<file path="src/rtl/multicycle_control.sv">
// Multicycle LEGv8 sequencer: steps each instruction through fetch/decode/execute/memory/writeback
// over a single ready-handshaked memory port, and counts retired instructions.
module multicycle_control #(
  parameter int unsigned COUNT_W = 32
) (
  input  logic               clock,
  input  logic               reset,
  input  logic [10:0]        opcode,
  input  logic               alu_zero,
  input  logic               mem_ready,
  output logic               pc_write,
  output logic               ir_write,
  output logic               iord,
  output logic               mem_read,
  output logic               mem_write,
  output logic               reg_write,
  output logic               mem2reg,
  output logic               reg2loc,
  output logic               alu_src_a,
  output logic [1:0]         alu_src_b,
  output logic [1:0]         alu_op,
  output logic               pc_src,
  output logic               retired,
  output logic [COUNT_W-1:0] retired_count,
  output logic               halt,
  output logic [3:0]         state
);

  typedef enum logic [3:0] {
    S_IDLE    = 4'd0,
    S_FETCH   = 4'd1,
    S_DECODE  = 4'd2,
    S_EXEC_R  = 4'd3,
    S_WB_R    = 4'd4,
    S_ADDR    = 4'd5,
    S_MEM_LD  = 4'd6,
    S_WB_LD   = 4'd7,
    S_MEM_ST  = 4'd8,
    S_CBZ     = 4'd9,
    S_BR      = 4'd10,
    S_ILLEGAL = 4'd15
  } state_t;

  state_t state_q;
  state_t state_d;

  logic is_rtype;
  logic is_ldur;
  logic is_stur;
  logic is_cbz;
  logic is_b;

  // Opcode classification
  always_comb begin
    is_rtype = 1'b0;
    is_ldur  = 1'b0;
    is_stur  = 1'b0;
    is_cbz   = 1'b0;
    is_b     = 1'b0;
    casez (opcode)
      11'b10001011000,
      11'b11001011000,
      11'b10001010000,
      11'b10101010000: is_rtype = 1'b1;
      11'b11111000010: is_ldur  = 1'b1;
      11'b11111000000: is_stur  = 1'b1;
      11'b10110100???: is_cbz   = 1'b1;
      11'b000101?????: is_b     = 1'b1;
      default:         ;
    endcase
  end

  always_ff @(posedge clock) begin
    if (reset) state_q <= S_IDLE;
    else       state_q <= state_d;
  end

  always_comb begin
    state_d = state_q;
    unique case (state_q)
      S_IDLE:   state_d = S_FETCH;
      S_FETCH:  if (mem_ready) state_d = S_DECODE;
      S_DECODE: begin
        if      (is_rtype)           state_d = S_EXEC_R;
        else if (is_ldur || is_stur) state_d = S_ADDR;
        else if (is_cbz)             state_d = S_CBZ;
        else if (is_b)               state_d = S_BR;
        else                         state_d = S_ILLEGAL;
      end
      S_EXEC_R: state_d = S_WB_R;
      S_WB_R:   state_d = S_FETCH;
      S_ADDR: begin
        if      (is_ldur) state_d = S_MEM_LD;
        else if (is_stur) state_d = S_MEM_ST;
        else              state_d = S_ILLEGAL;
      end
      S_MEM_LD: if (mem_ready) state_d = S_WB_LD;
      S_WB_LD:  state_d = S_FETCH;
      S_MEM_ST: if (mem_ready) state_d = S_FETCH;
      S_CBZ:    state_d = S_FETCH;
      S_BR:     state_d = S_FETCH;
      S_ILLEGAL: state_d = S_ILLEGAL;
      default:  state_d = S_ILLEGAL;
    endcase
  end

  // Moore decode of datapath controls; memory-wait states also look at mem_ready
  always_comb begin
    pc_write  = 1'b0;
    ir_write  = 1'b0;
    iord      = 1'b0;
    mem_read  = 1'b0;
    mem_write = 1'b0;
    reg_write = 1'b0;
    mem2reg   = 1'b0;
    reg2loc   = 1'b0;
    alu_src_a = 1'b0;
    alu_src_b = 2'b00;
    alu_op    = 2'b00;
    pc_src    = 1'b0;
    retired   = 1'b0;
    halt      = 1'b0;
    unique case (state_q)
      S_IDLE: ;
      S_FETCH: begin
        mem_read  = 1'b1;
        alu_src_b = 2'b01;
        ir_write  = mem_ready;
        pc_write  = mem_ready;
      end
      S_DECODE: begin
        alu_src_b = 2'b11;
        reg2loc   = is_stur | is_cbz;
      end
      S_EXEC_R: begin
        alu_src_a = 1'b1;
        alu_op    = 2'b10;
      end
      S_WB_R: begin
        reg_write = 1'b1;
        retired   = 1'b1;
      end
      S_ADDR: begin
        alu_src_a = 1'b1;
        alu_src_b = 2'b10;
      end
      S_MEM_LD: begin
        mem_read = 1'b1;
        iord     = 1'b1;
      end
      S_WB_LD: begin
        reg_write = 1'b1;
        mem2reg   = 1'b1;
        retired   = 1'b1;
      end
      S_MEM_ST: begin
        mem_write = 1'b1;
        iord      = 1'b1;
        reg2loc   = 1'b1;
        retired   = mem_ready;
      end
      S_CBZ: begin
        reg2loc  = 1'b1;
        alu_op   = 2'b01;
        pc_src   = 1'b1;
        pc_write = alu_zero;
        retired  = 1'b1;
      end
      S_BR: begin
        pc_write = 1'b1;
        pc_src   = 1'b1;
        retired  = 1'b1;
      end
      S_ILLEGAL: halt = 1'b1;
      default:   halt = 1'b1;
    endcase
  end

  // Retired-instruction counter, wraps naturally
  always_ff @(posedge clock) begin
    if (reset)        retired_count <= '0;
    else if (retired) retired_count <= retired_count + COUNT_W'(1);
  end

  assign state = state_q;

endmodule

</file>
<file path="config.mk">
export PLATFORM = ihp-sg13g2
export DESIGN_NAME = multicycle_control
export DESIGN_NICKNAME = d
export VERILOG_FILES = /design/src/rtl/multicycle_control.sv
export SDC_FILE = /design/constraint.sdc
export NUM_CORES = 1
export LEC_CHECK = 0
export BUFFER_PORTS_ARGS = -buffer_cell sg13g2_buf_2
export CAP_MARGIN = 20
export CORE_MARGIN = 20
export CORE_UTILIZATION = 35
export CTS_CLUSTER_SIZE = 7
export DETAILED_ROUTE_END_ITERATION = 12
export GPL_TIMING_DRIVEN = 0
export HOLD_SLACK_MARGIN = 0.02
export PLACE_DENSITY_LB_ADDON = 0.25
export SYNTH_ARGS = -nofsm -noshare
export SYNTH_HDL_FRONTEND = slang
export SYNTH_SLANG_ARGS = --single-unit
</file>
<file path="constraint.sdc">
create_clock -name clock -period 1.8 [get_ports clock]
set_input_delay 0.54 -clock clock [delete_from_list [all_inputs] [get_ports clock]]
set_output_delay 0.54 -clock clock [all_outputs]
set_load 0.005 [all_outputs]
</file>
==> out/metrics.csv, run 1 <==
stage,metric,value,unit
critical_path,CP max stage cell,nor4_2,
cts,"Clk pin slew, worst setup/hold paths",0.04,ns
cts,CTS tree,built,
finish,Ant. Diodes,0,
finish,layout cell share with drive strength beyond 1,24.2,%
sta,Relative slew margins,88.1,%
sta,fmax,583,MHz
synthesis,syn avg cell area,14.7,sq um
critical_path,arrival time of the worst setup path,1.18,ns
critical_path,most frequent CP cell,buf_2,
run,max_cap viols,0,
sta,skew final,0.00600,ns
die,Die X,151,um
critical_path,worst-path fanout max,2,
critical_path,CP Capture Type,output pin,
finish,most frequent cells in the layout,"buf_2, nor2_1, tiehi",
power_and_ir_drop,power per cell area,395,mW/mm^2
synthesis,synthesized cell area,0.00435,sq mm
drt,Residual DRC,0,
placement,Final GP Congestion,0.507,
drt,Starting DRT DRC Count,123,
sta,final setup vio count,0,
critical_path,CP peak stage delay,0.17,ns
sta,fin crit period,1.72,ns
cts,Skew-Pair Late Insertion Delay,0.23,ns
synthesis,Synth Instances,295,
power_and_ir_drop,total power,0.00220,W
synthesis,share of the synthesized area in the top cell type,40.6,%
finish,"most common cell after layout, fill and taps aside",buf_2,
critical_path,kind of critical path,in -> out,
drt,vias,2385,
drt,Routed WL per cell,22.8,um
critical_path,worst-path cell chain,buf_2 -> nand2b_1 -> nor4_2 -> a21oi_1 -> o21ai_1 -> buf_2,
die,core area,0.0117,sq mm
sta,Final Max Slew Viols,0,
global_routing,grt ovf,0,
sta,Setup WS post-layout,0.0844,ns
min_path,hold crit path type,reg -> reg,
finish,fillcell total,743,
cts,Clock Tree Buf Depth,2,
global_routing,initial antenna violation count,0,
cts,Clock Sinks,36,
die,# IOs,67,
die,Starting Density,37.0,%
die,DIE AREA,0.0229,sq mm
run_status,status,finished clean,
sta,period utilisation layout,95.3,%
critical_path,CP Launch Type,primary input,
synthesis,register area share after synthesis,40.6,%
synthesis,"area leader, netlist",dfrbpq_1,
global_routing,first-pass GRT wire length,15.3,mm
synthesis,post-synthesis register bit count,36,
finish,net count reported at finish,442,
synthesis,"top cells by area, synth","dfrbpq_1, nor2_1, mux2_1, o21ai_1, a21oi_1",
placement,# port buffers,65,
cts,CTS root buffer,buf_4,
global_routing,vias in the first global route,2360,
sta,worst-margin pin slew,0.300,ns
sta,Hold Slack,0.336,ns
synthesis,ys flop type,dfrbpq_1,
sta,Final Hold Vio Count,0,
power_and_ir_drop,Leak Pwr,402,nW
placement,Setup Slack @ Placement,-0.214,ns
sta,max-fanout violation count,0,
drt,Via density,5.56,
power_and_ir_drop,VDD IR max,0.00367,V
finish,P&R area growth vs syn,27.8,%
cts,CTS buffer count,9,
global_routing,pin count of the biggest net entering global routing,9,
synthesis,Yosys cell types,32,
cts,htree depth,3,
die,tap cells,0,
cts,hold_buf cts,0,
global_routing,GRT Util Overall,5.91,%
critical_path,WP data required,1.26,ns
finish,Post-Route Utilization,47.3,%
drt,routed wire length,9.80,mm
drt,drt pass-1 iters,4,
die,Die Ht,151,um
synthesis,Yosys warnings,1,
drt,Detail Route Antenna Nets,0,
die,num rows,28,
placement,Final HPWL DP,7.82,mm
[where the power goes]
part | internal, W | total [W] | switching, W
Combinational | 0.000299 | 0.000642 | 0.000343
Clock | 0.000190 | 0.000388 | 0.000198
Sequential | 0.00114 | 0.00117 | 0.0000295
Total | 0.00163 | 0.00220 | 0.000570
[worst paths after layout]
kind | startpoint | endpoint | slack, ns | depth (start not counted)
worst max-delay path | opcode[5] | reg2loc | 0.08 | 6
worst min-delay path | retired_count[16] | retired_count[16] | 0.34 | 2
worst max register to register | state[2] | retired_count[3] | 0.14 | 10
worst min register to register | retired_count[16] | retired_count[16] | 0.34 | 2
[registers in the layout, summed over array words and instances (netlist names)]
name           flops
state              4
retired_count     32
[synth_stat cells, types with 3 or more instances]
library cell   n
nor2_1        39
or3_1          9
inv_1         15
mux2_1        15
buf_8          3
a221oi_1       3
xnor2_1        5
nand3_1        8
nand2_1       18
nor3_1         7
nor2_2         5
and4_1         5
dfrbpq_1      36
nor3_2         4
a21oi_1       22
nor4_1         5
nand2b_1       7
nand4_1       14
a22oi_1        5
buf_1          9
o21ai_1       23
and2_1         6
nor2b_1       19
[worst max-delay path: cells and delay by family]
kind | cells | cell delay, ns
and+or+nand+nor | 2 | 0.27
AOI/OAI and AO/OA | 2 | 0.21
buffers and inverters | 2 | 0.16
[stage by stage]
stage	TNS [ns]	area (sq um)	cells
after floorplan	0	4600	330
after global placement	-0.0635	5190	395
after detailed placement	-1.72	5270	406
after CTS	0	5480	422
after global routing	-0.0137	5550	429
final	0	5550	429
[layer usage]
metal | wire [um] | up-vias | GRT usage (%)
Metal2 | 5580 | 1031 | 15.7
Metal4 | 267 | 0 | 0
Metal1 | - | 1296 | -
Metal3 | 3950 | 58 | 8.78
Metal5 | 0 | - | 0
[logic make-up after synthesis]
family                    share of synthesized area [%]
and+or+nand+nor                                    33.2
AOI/OAI and AO/OA                                  12.2
DFF                                                40.6
buffers and inverters                              5.89
muxes                                              6.26
xor gates and xnor gates                           1.67
other                                             0.167
[repair_timing]
| item | CTS | global route |
|---|---|---|
| setup endpoints to repair | 12 | 10 |
| setup buffers | 3 | 7 |
| pin swaps | 3 | 5 |
| gates resized for setup | 7 | 7 |
[cell type report]
cell class,instances,area [sq um],area share (%)
repair buffers,86,755,13.6
inverters,15,83.5,1.50
clock inverters,4,21.8,0.392
plain buffers,15,174,3.14
multi-input cells,228,2360,42.5
tie cells,36,261,4.70
clock buffers,9,131,2.35
flip-flops and latches,36,1770,31.8
Note: power is estimated with default switching activity, not from simulation.
==> inputs of run 2 (changes only) <==
--- a/config.mk
+++ b/config.mk
@@ -7,7 +7,6 @@
 export LEC_CHECK = 0
 export BUFFER_PORTS_ARGS = -buffer_cell sg13g2_buf_2
 export CAP_MARGIN = 20
-export CORE_MARGIN = 20
 export CORE_UTILIZATION = 35
 export CTS_CLUSTER_SIZE = 7
 export DETAILED_ROUTE_END_ITERATION = 12
==> run 2 against run 1 <==
Net effect:
- flip-flop and latch count did not move
- global-route usage rose by 0.12 points
- sequential power barely moved
- power rose by 1.9%
- maximum frequency fell by 1.2%
- critical endpoint unchanged
- largest cell class unchanged
- highest routed layer is now Metal5
==> out/metrics.csv, run 2 (synthesis gave the netlist of run 1 again) <==
stage,metric,value,unit
cts,CTS root buffer,buf_4,
finish,Largest register FFs,32,
placement,dpl cells,406,
critical_path,R2R Setup Slk,0.13,ns
min_path,min-delay src,retired_count[16],
min_path,hold crit path type,reg -> reg,
min_path,WHS Path Cells,2,
critical_path,worst-path fanout max,2,
drt,Routed WL per cell,21.7,um
global_routing,initial antenna violation count,0,
sta,final setup vio count,0,
drt,Detail Route Antenna Nets,0,
cts,Clock Tree Buf Depth,2,
finish,Final Non-Filler Cells,443,
global_routing,grt ovf,0,
drt,vias,2425,
critical_path,CP Capture Type,output pin,
placement,Final GP Congestion,0.503,
die,DIE AREA,0.0214,sq mm
drt,Residual DRC,0,
sta,Final Hold Vio Count,0,
finish,P&R area growth vs syn,30.3,%
critical_path,CP peak stage delay,0.17,ns
drt,drt pass-1 iters,4,
cts,Clock Sinks,36,
sta,Relative slew margins,87.6,%
drt,Metal4 Routed Length,173,um
power_and_ir_drop,total power,0.00224,W
finish,most frequent cells in the layout,"buf_2, buf_1, nor2_1",
sta,period utilisation layout,96.4,%
critical_path,WP data required,1.26,ns
cts,htree depth,3,
run,max_cap viols,0,
critical_path,worst r2r path cells,17,
cts,CTS buffer count,9,
finish,most flop-heavy register,retired_count,
cts,Skew-Pair Late Insertion Delay,0.22,ns
critical_path,kind of critical path,in -> out,
finish,Ant. Diodes,0,
power_and_ir_drop,Leak Pwr,425,nW
global_routing,pin count of the biggest net entering global routing,9,
drt,Starting DRT DRC Count,153,
sta,fmax,576,MHz
run_status,status,finished clean,
power_and_ir_drop,VDD IR max,0.00562,V
sta,worst-margin pin slew,0.311,ns
sta,fin crit period,1.74,ns
sta,skew final,0.00479,ns
die,num rows,29,
drt,routed wire length,9.63,mm
critical_path,worst r2r src,state[1],
die,core area,0.0122,sq mm
critical_path,CP max stage cell,nor4_2,
placement,Final HPWL DP,7.49,mm
drt,wl on Metal2,5.57,mm
cts,"Clk pin slew, worst setup/hold paths",0.04,ns
critical_path,arrival time of the worst setup path,1.20,ns
die,tap cells,0,
die,Die Ht,146,um
sta,max-fanout violation count,0,
global_routing,GRT Util Overall,6.02,%
finish,"most common cell after layout, fill and taps aside",buf_2,
drt,Via density,5.47,
critical_path,most frequent CP cell,buf_2,
die,Die X,146,um
min_path,Worst Hold Path EP,retired_count[16],
global_routing,vias in the first global route,2323,
die,# IOs,67,
critical_path,worst reg2reg endpoint,state[2],
critical_path,worst-path cell chain,buf_2 -> nand2b_1 -> nor4_2 -> a21oi_1 -> o21ai_1 -> buf_2,
finish,layout cell share with drive strength beyond 1,24.2,%
sta,Final Max Slew Viols,0,
global_routing,first-pass GRT wire length,14.7,mm
power_and_ir_drop,power per cell area,395,mW/mm^2
finish,fillcell total,768,
critical_path,CP Launch Type,primary input,
finish,net count reported at finish,456,
die,Starting Density,35.8,%
drt,Metal3 Wirelength,3.86,mm
cts,CTS tree,built,
placement,# port buffers,65,
[run 2: where the power goes]
group          switching [W]  total [W]  internal [W]
clock network       0.000191   0.000382      0.000190
registers          0.0000300    0.00117       0.00114
logic               0.000357   0.000687      0.000330
total               0.000578    0.00224       0.00166
[run 2: how the worst max path moves through the flow]
stage | start | endpoint | slack (ns) | cells after the start
6_report | opcode[5] | reg2loc | 0.06 | 6
5_1_grt | state[1] | state[2] | -0.002 | 17
4_1_cts | state[3] | reg2loc | 0.003 | 6
2_1_floorplan | opcode[5] | reg2loc | 0.20 | 4
3_5_place_dp | mem_ready | retired_count[21] | -0.15 | 8
3_3_place_gp | opcode[5] | reg2loc | -0.05 | 6
[run 2: timing repair]
item / CTS / global route
setup endpoints to repair: 13 / 15
pin swaps: 3 / 7
setup buffers: 5 / 19
hold buffers: 0 / 0
gates resized for setup: 5 / 11
[run 2: layout make-up]
type	instances	area (sq um)	area share [%]
inverter	15	83.5	1.47
sequential	36	1770	31.2
buffer	15	174	3.07
tie	36	261	4.61
timing repair buffer	100	865	15.3
multi-input combinational	228	2360	41.7
clock inverter	4	21.8	0.384
clock buffer	9	131	2.31
[run 2: layer usage]
layer	share of wire, %	up-vias	global-route usage [%]
Metal1	-	1324	-
Metal4	1.8	2	0
Metal5	0.29	-	0
Metal3	40	41	9.13
Metal2	58	1058	15.8
[run 2: worst max-delay path: cells and delay by family]
family	cells	cell delay, ns
AO/OA/AOI/OAI	2	0.22
AND/OR/NAND/NOR	2	0.28
buffers and inverters	2	0.16
[run 2: stage by stage]
| step | cell area (sq um) | utilization, % | worst slack [ns] | TNS, ns | hold WS (ns) |
|---|---|---|---|---|---|
| 2_1_floorplan | 4600 | - | 0.204 | 0 | 0.307 |
| 3_3_place_gp | 5190 | 42.7 | -0.0534 | -0.0534 | 0.317 |
| 3_5_place_dp | 5270 | 43.4 | -0.154 | -1.28 | 0.326 |
| 4_1_cts | 5480 | 45.1 | 0.00325 | 0 | 0.338 |
| 5_1_grt | 5670 | 46.6 | -0.00248 | -0.00248 | 0.362 |
| 6_report | 5670 | 46.6 | 0.0644 | 0 | 0.333 |
==> inputs of run 3 (changes only) <==
--- a/config.mk
+++ b/config.mk
@@ -7,7 +7,7 @@
 export LEC_CHECK = 0
 export BUFFER_PORTS_ARGS = -buffer_cell sg13g2_buf_2
 export CAP_MARGIN = 20
-export CORE_UTILIZATION = 35
+export CORE_UTILIZATION = 55
 export CTS_CLUSTER_SIZE = 7
 export DETAILED_ROUTE_END_ITERATION = 12
 export GPL_TIMING_DRIVEN = 0
==> run 3 against run 2 <==
Net effect:
- first-iteration DRC count is 22% lower
- largest power group unchanged
- combinational power shrank 0.7%
- global-route usage up 2.6 points
- via count is 2.6% higher
- register-to-register slack barely moved
- critical path depth stayed put
- worst hold slack gained 0.0041 ns
==> out/metrics.csv, run 3 (synthesis gave the netlist of run 1 again) <==
stage,metric,value,unit
die,Die Ht,124,um
cts,"Clk pin slew, worst setup/hold paths",0.04,ns
power_and_ir_drop,VDD IR max,0.00362,V
sta,skew final,0.00512,ns
critical_path,CP Launch Type,primary input,
critical_path,worst-path cell chain,buf_16 -> nand2b_2 -> nor4_2 -> a21oi_1 -> o21ai_1 -> buf_2,
die,Die X,124,um
die,DIE AREA,0.0154,sq mm
finish,P&R area growth vs syn,30.2,%
power_and_ir_drop,Sw Ratio,26.0,%
drt,Via density,5.71,
global_routing,GRT Util Overall,8.59,%
critical_path,arrival time of the worst setup path,1.22,ns
finish,most frequent cells in the layout,"buf_2, nor2_1, tiehi",
finish,Largest register FFs,32,
placement,Final GP Congestion,0.509,
power_and_ir_drop,Comb pwr share,30.6,%
finish,most flop-heavy register,retired_count,
cts,Clock Tree Buf Depth,2,
critical_path,CP max stage cell,nor4_2,
drt,vias,2489,
global_routing,pin count of the biggest net entering global routing,9,
drt,Starting DRT DRC Count,120,
finish,Ant. Diodes,0,
critical_path,kind of critical path,in -> out,
cts,CTS tree,built,
run_status,status,finished clean,
finish,fillcell total,370,
sta,final setup vio count,0,
die,Starting Density,56.6,%
cts,Clock Sinks,36,
critical_path,Worst Path Buf+Inv,2,
die,# IOs,67,
cts,CTS buffer count,9,
critical_path,worst-path fanout max,4,
sta,RSZ-0062 raised after global routing,yes,
sta,period utilisation layout,97.5,%
die,tap cells,0,
sta,fin crit period,1.76,ns
power_and_ir_drop,share of total power in the clock network,17.0,%
critical_path,CP Capture Type,output pin,
global_routing,grt ovf,0,
sta,Hold Slack,0.337,ns
drt,drt pass-1 iters,4,
sta,Final Max Slew Viols,0,
sta,fmax,570,MHz
power_and_ir_drop,power per cell area,393,mW/mm^2
cts,Skew-Pair Late Insertion Delay,0.23,ns
global_routing,initial antenna violation count,0,
cts,hold_buf cts,0,
critical_path,CP peak stage delay,0.20,ns
finish,net count reported at finish,449,
critical_path,Worst path top cell family by delay,simple AND/OR/NAND/NOR gates,
power_and_ir_drop,Leak Pwr,155,nW
global_routing,vias in the first global route,2417,
drt,Residual DRC,0,
cts,htree depth,3,
finish,layout cell share with drive strength beyond 1,24.1,%
placement,Final HPWL DP,7.48,mm
die,num rows,23,
finish,"most common cell after layout, fill and taps aside",buf_2,
sta,Final Hold Vio Count,0,
global_routing,first-pass GRT wire length,15.3,mm
run,max_cap viols,0,
sta,max-fanout violation count,0,
drt,Detail Route Antenna Nets,0,
sta,Relative slew margins,85.3,%
placement,# port buffers,65,
drt,Routed WL per cell,22.2,um
cts,CTS root buffer,buf_4,
sta,worst-margin pin slew,0.368,ns
die,core area,0.00768,sq mm
power_and_ir_drop,Sw Pwr,0.000578,W
drt,routed wire length,9.69,mm
power_and_ir_drop,internal cell power,0.00165,W
min_path,hold crit path type,reg -> reg,
power_and_ir_drop,sequential share of power,52.4,%
critical_path,WP data required,1.26,ns
finish,Post-Route Utilization,73.7,%
## run 3: through the flow
step                area (sq um)   TNS, ns  power (W)  cells  setup slack, ns
finish                      5660         0    0.00223    436           0.0444
global placement            5190  -0.00940    0.00172    395         -0.00940
CTS                         5500         0    0.00216    425          0.00921
floorplan                   4600         0    0.00152    330            0.204
global route                5660   -0.0533    0.00234    436          -0.0186
detailed placement          5270     -1.60    0.00175    406           -0.177
## run 3: worst reg2reg max path: stages, from the launching register on
cell      delay (ns)
dfrbpq_1        0.20
buf_8           0.08
buf_4           0.11
xnor2_1         0.09
and2_1          0.08
buf_4           0.09
o21ai_1         0.31
buf_8           0.17
buf_1           0.21
nor2_2          0.09
mux2_1          0.14
## run 3: final cells by class
type | count | area [sq um] | area share (%)
tie | 36 | 261 | 4.62
multi-input combinational | 228 | 2370 | 41.9
inverter | 15 | 83.5 | 1.47
buffer | 15 | 174 | 3.08
sequential | 36 | 1770 | 31.2
clock inverter | 4 | 21.8 | 0.385
timing repair buffer | 93 | 851 | 15.0
clock buffer | 9 | 131 | 2.31
## run 3: metal layers
metal   routed length (um)  part of all wire, %  global-route usage (%)  vias to the layer above
Metal1                   -                    -                       -                     1310
Metal2                5400                   56                    24.3                     1108
Metal4                 422                  4.4                  0.0615                        0
Metal3                3870                   40                    11.8                       71
Metal5                   0                    0                       0                        -
## run 3: path summary, 6_finish.rpt
check | to | slack [ns] | cells after the start | from
worst max-delay path | reg2loc | 0.04 | 6 | opcode[5]
worst min register to register | retired_count[12] | 0.34 | 2 | retired_count[12]
worst max register to register | retired_count[21] | 0.12 | 10 | state[0]
worst min-delay path | retired_count[12] | 0.34 | 2 | retired_count[12]
## run 3: power groups by stage
stage	sequential (W)	combinational (W)	clock, W
after floorplan	0.00117	0.000351	0
after global placement	0.00117	0.000546	0
after detailed placement	0.00118	0.000576	0
after CTS	0.00116	0.000610	0.000390
after global routing	0.00117	0.000747	0.000422
final	0.00117	0.000682	0.000378
## run 3: timing repair
action,in CTS,in global routing
setup buffers,6,11
pin swaps,2,8
resized for setup,7,12
endpoints found under the setup margin,13,22
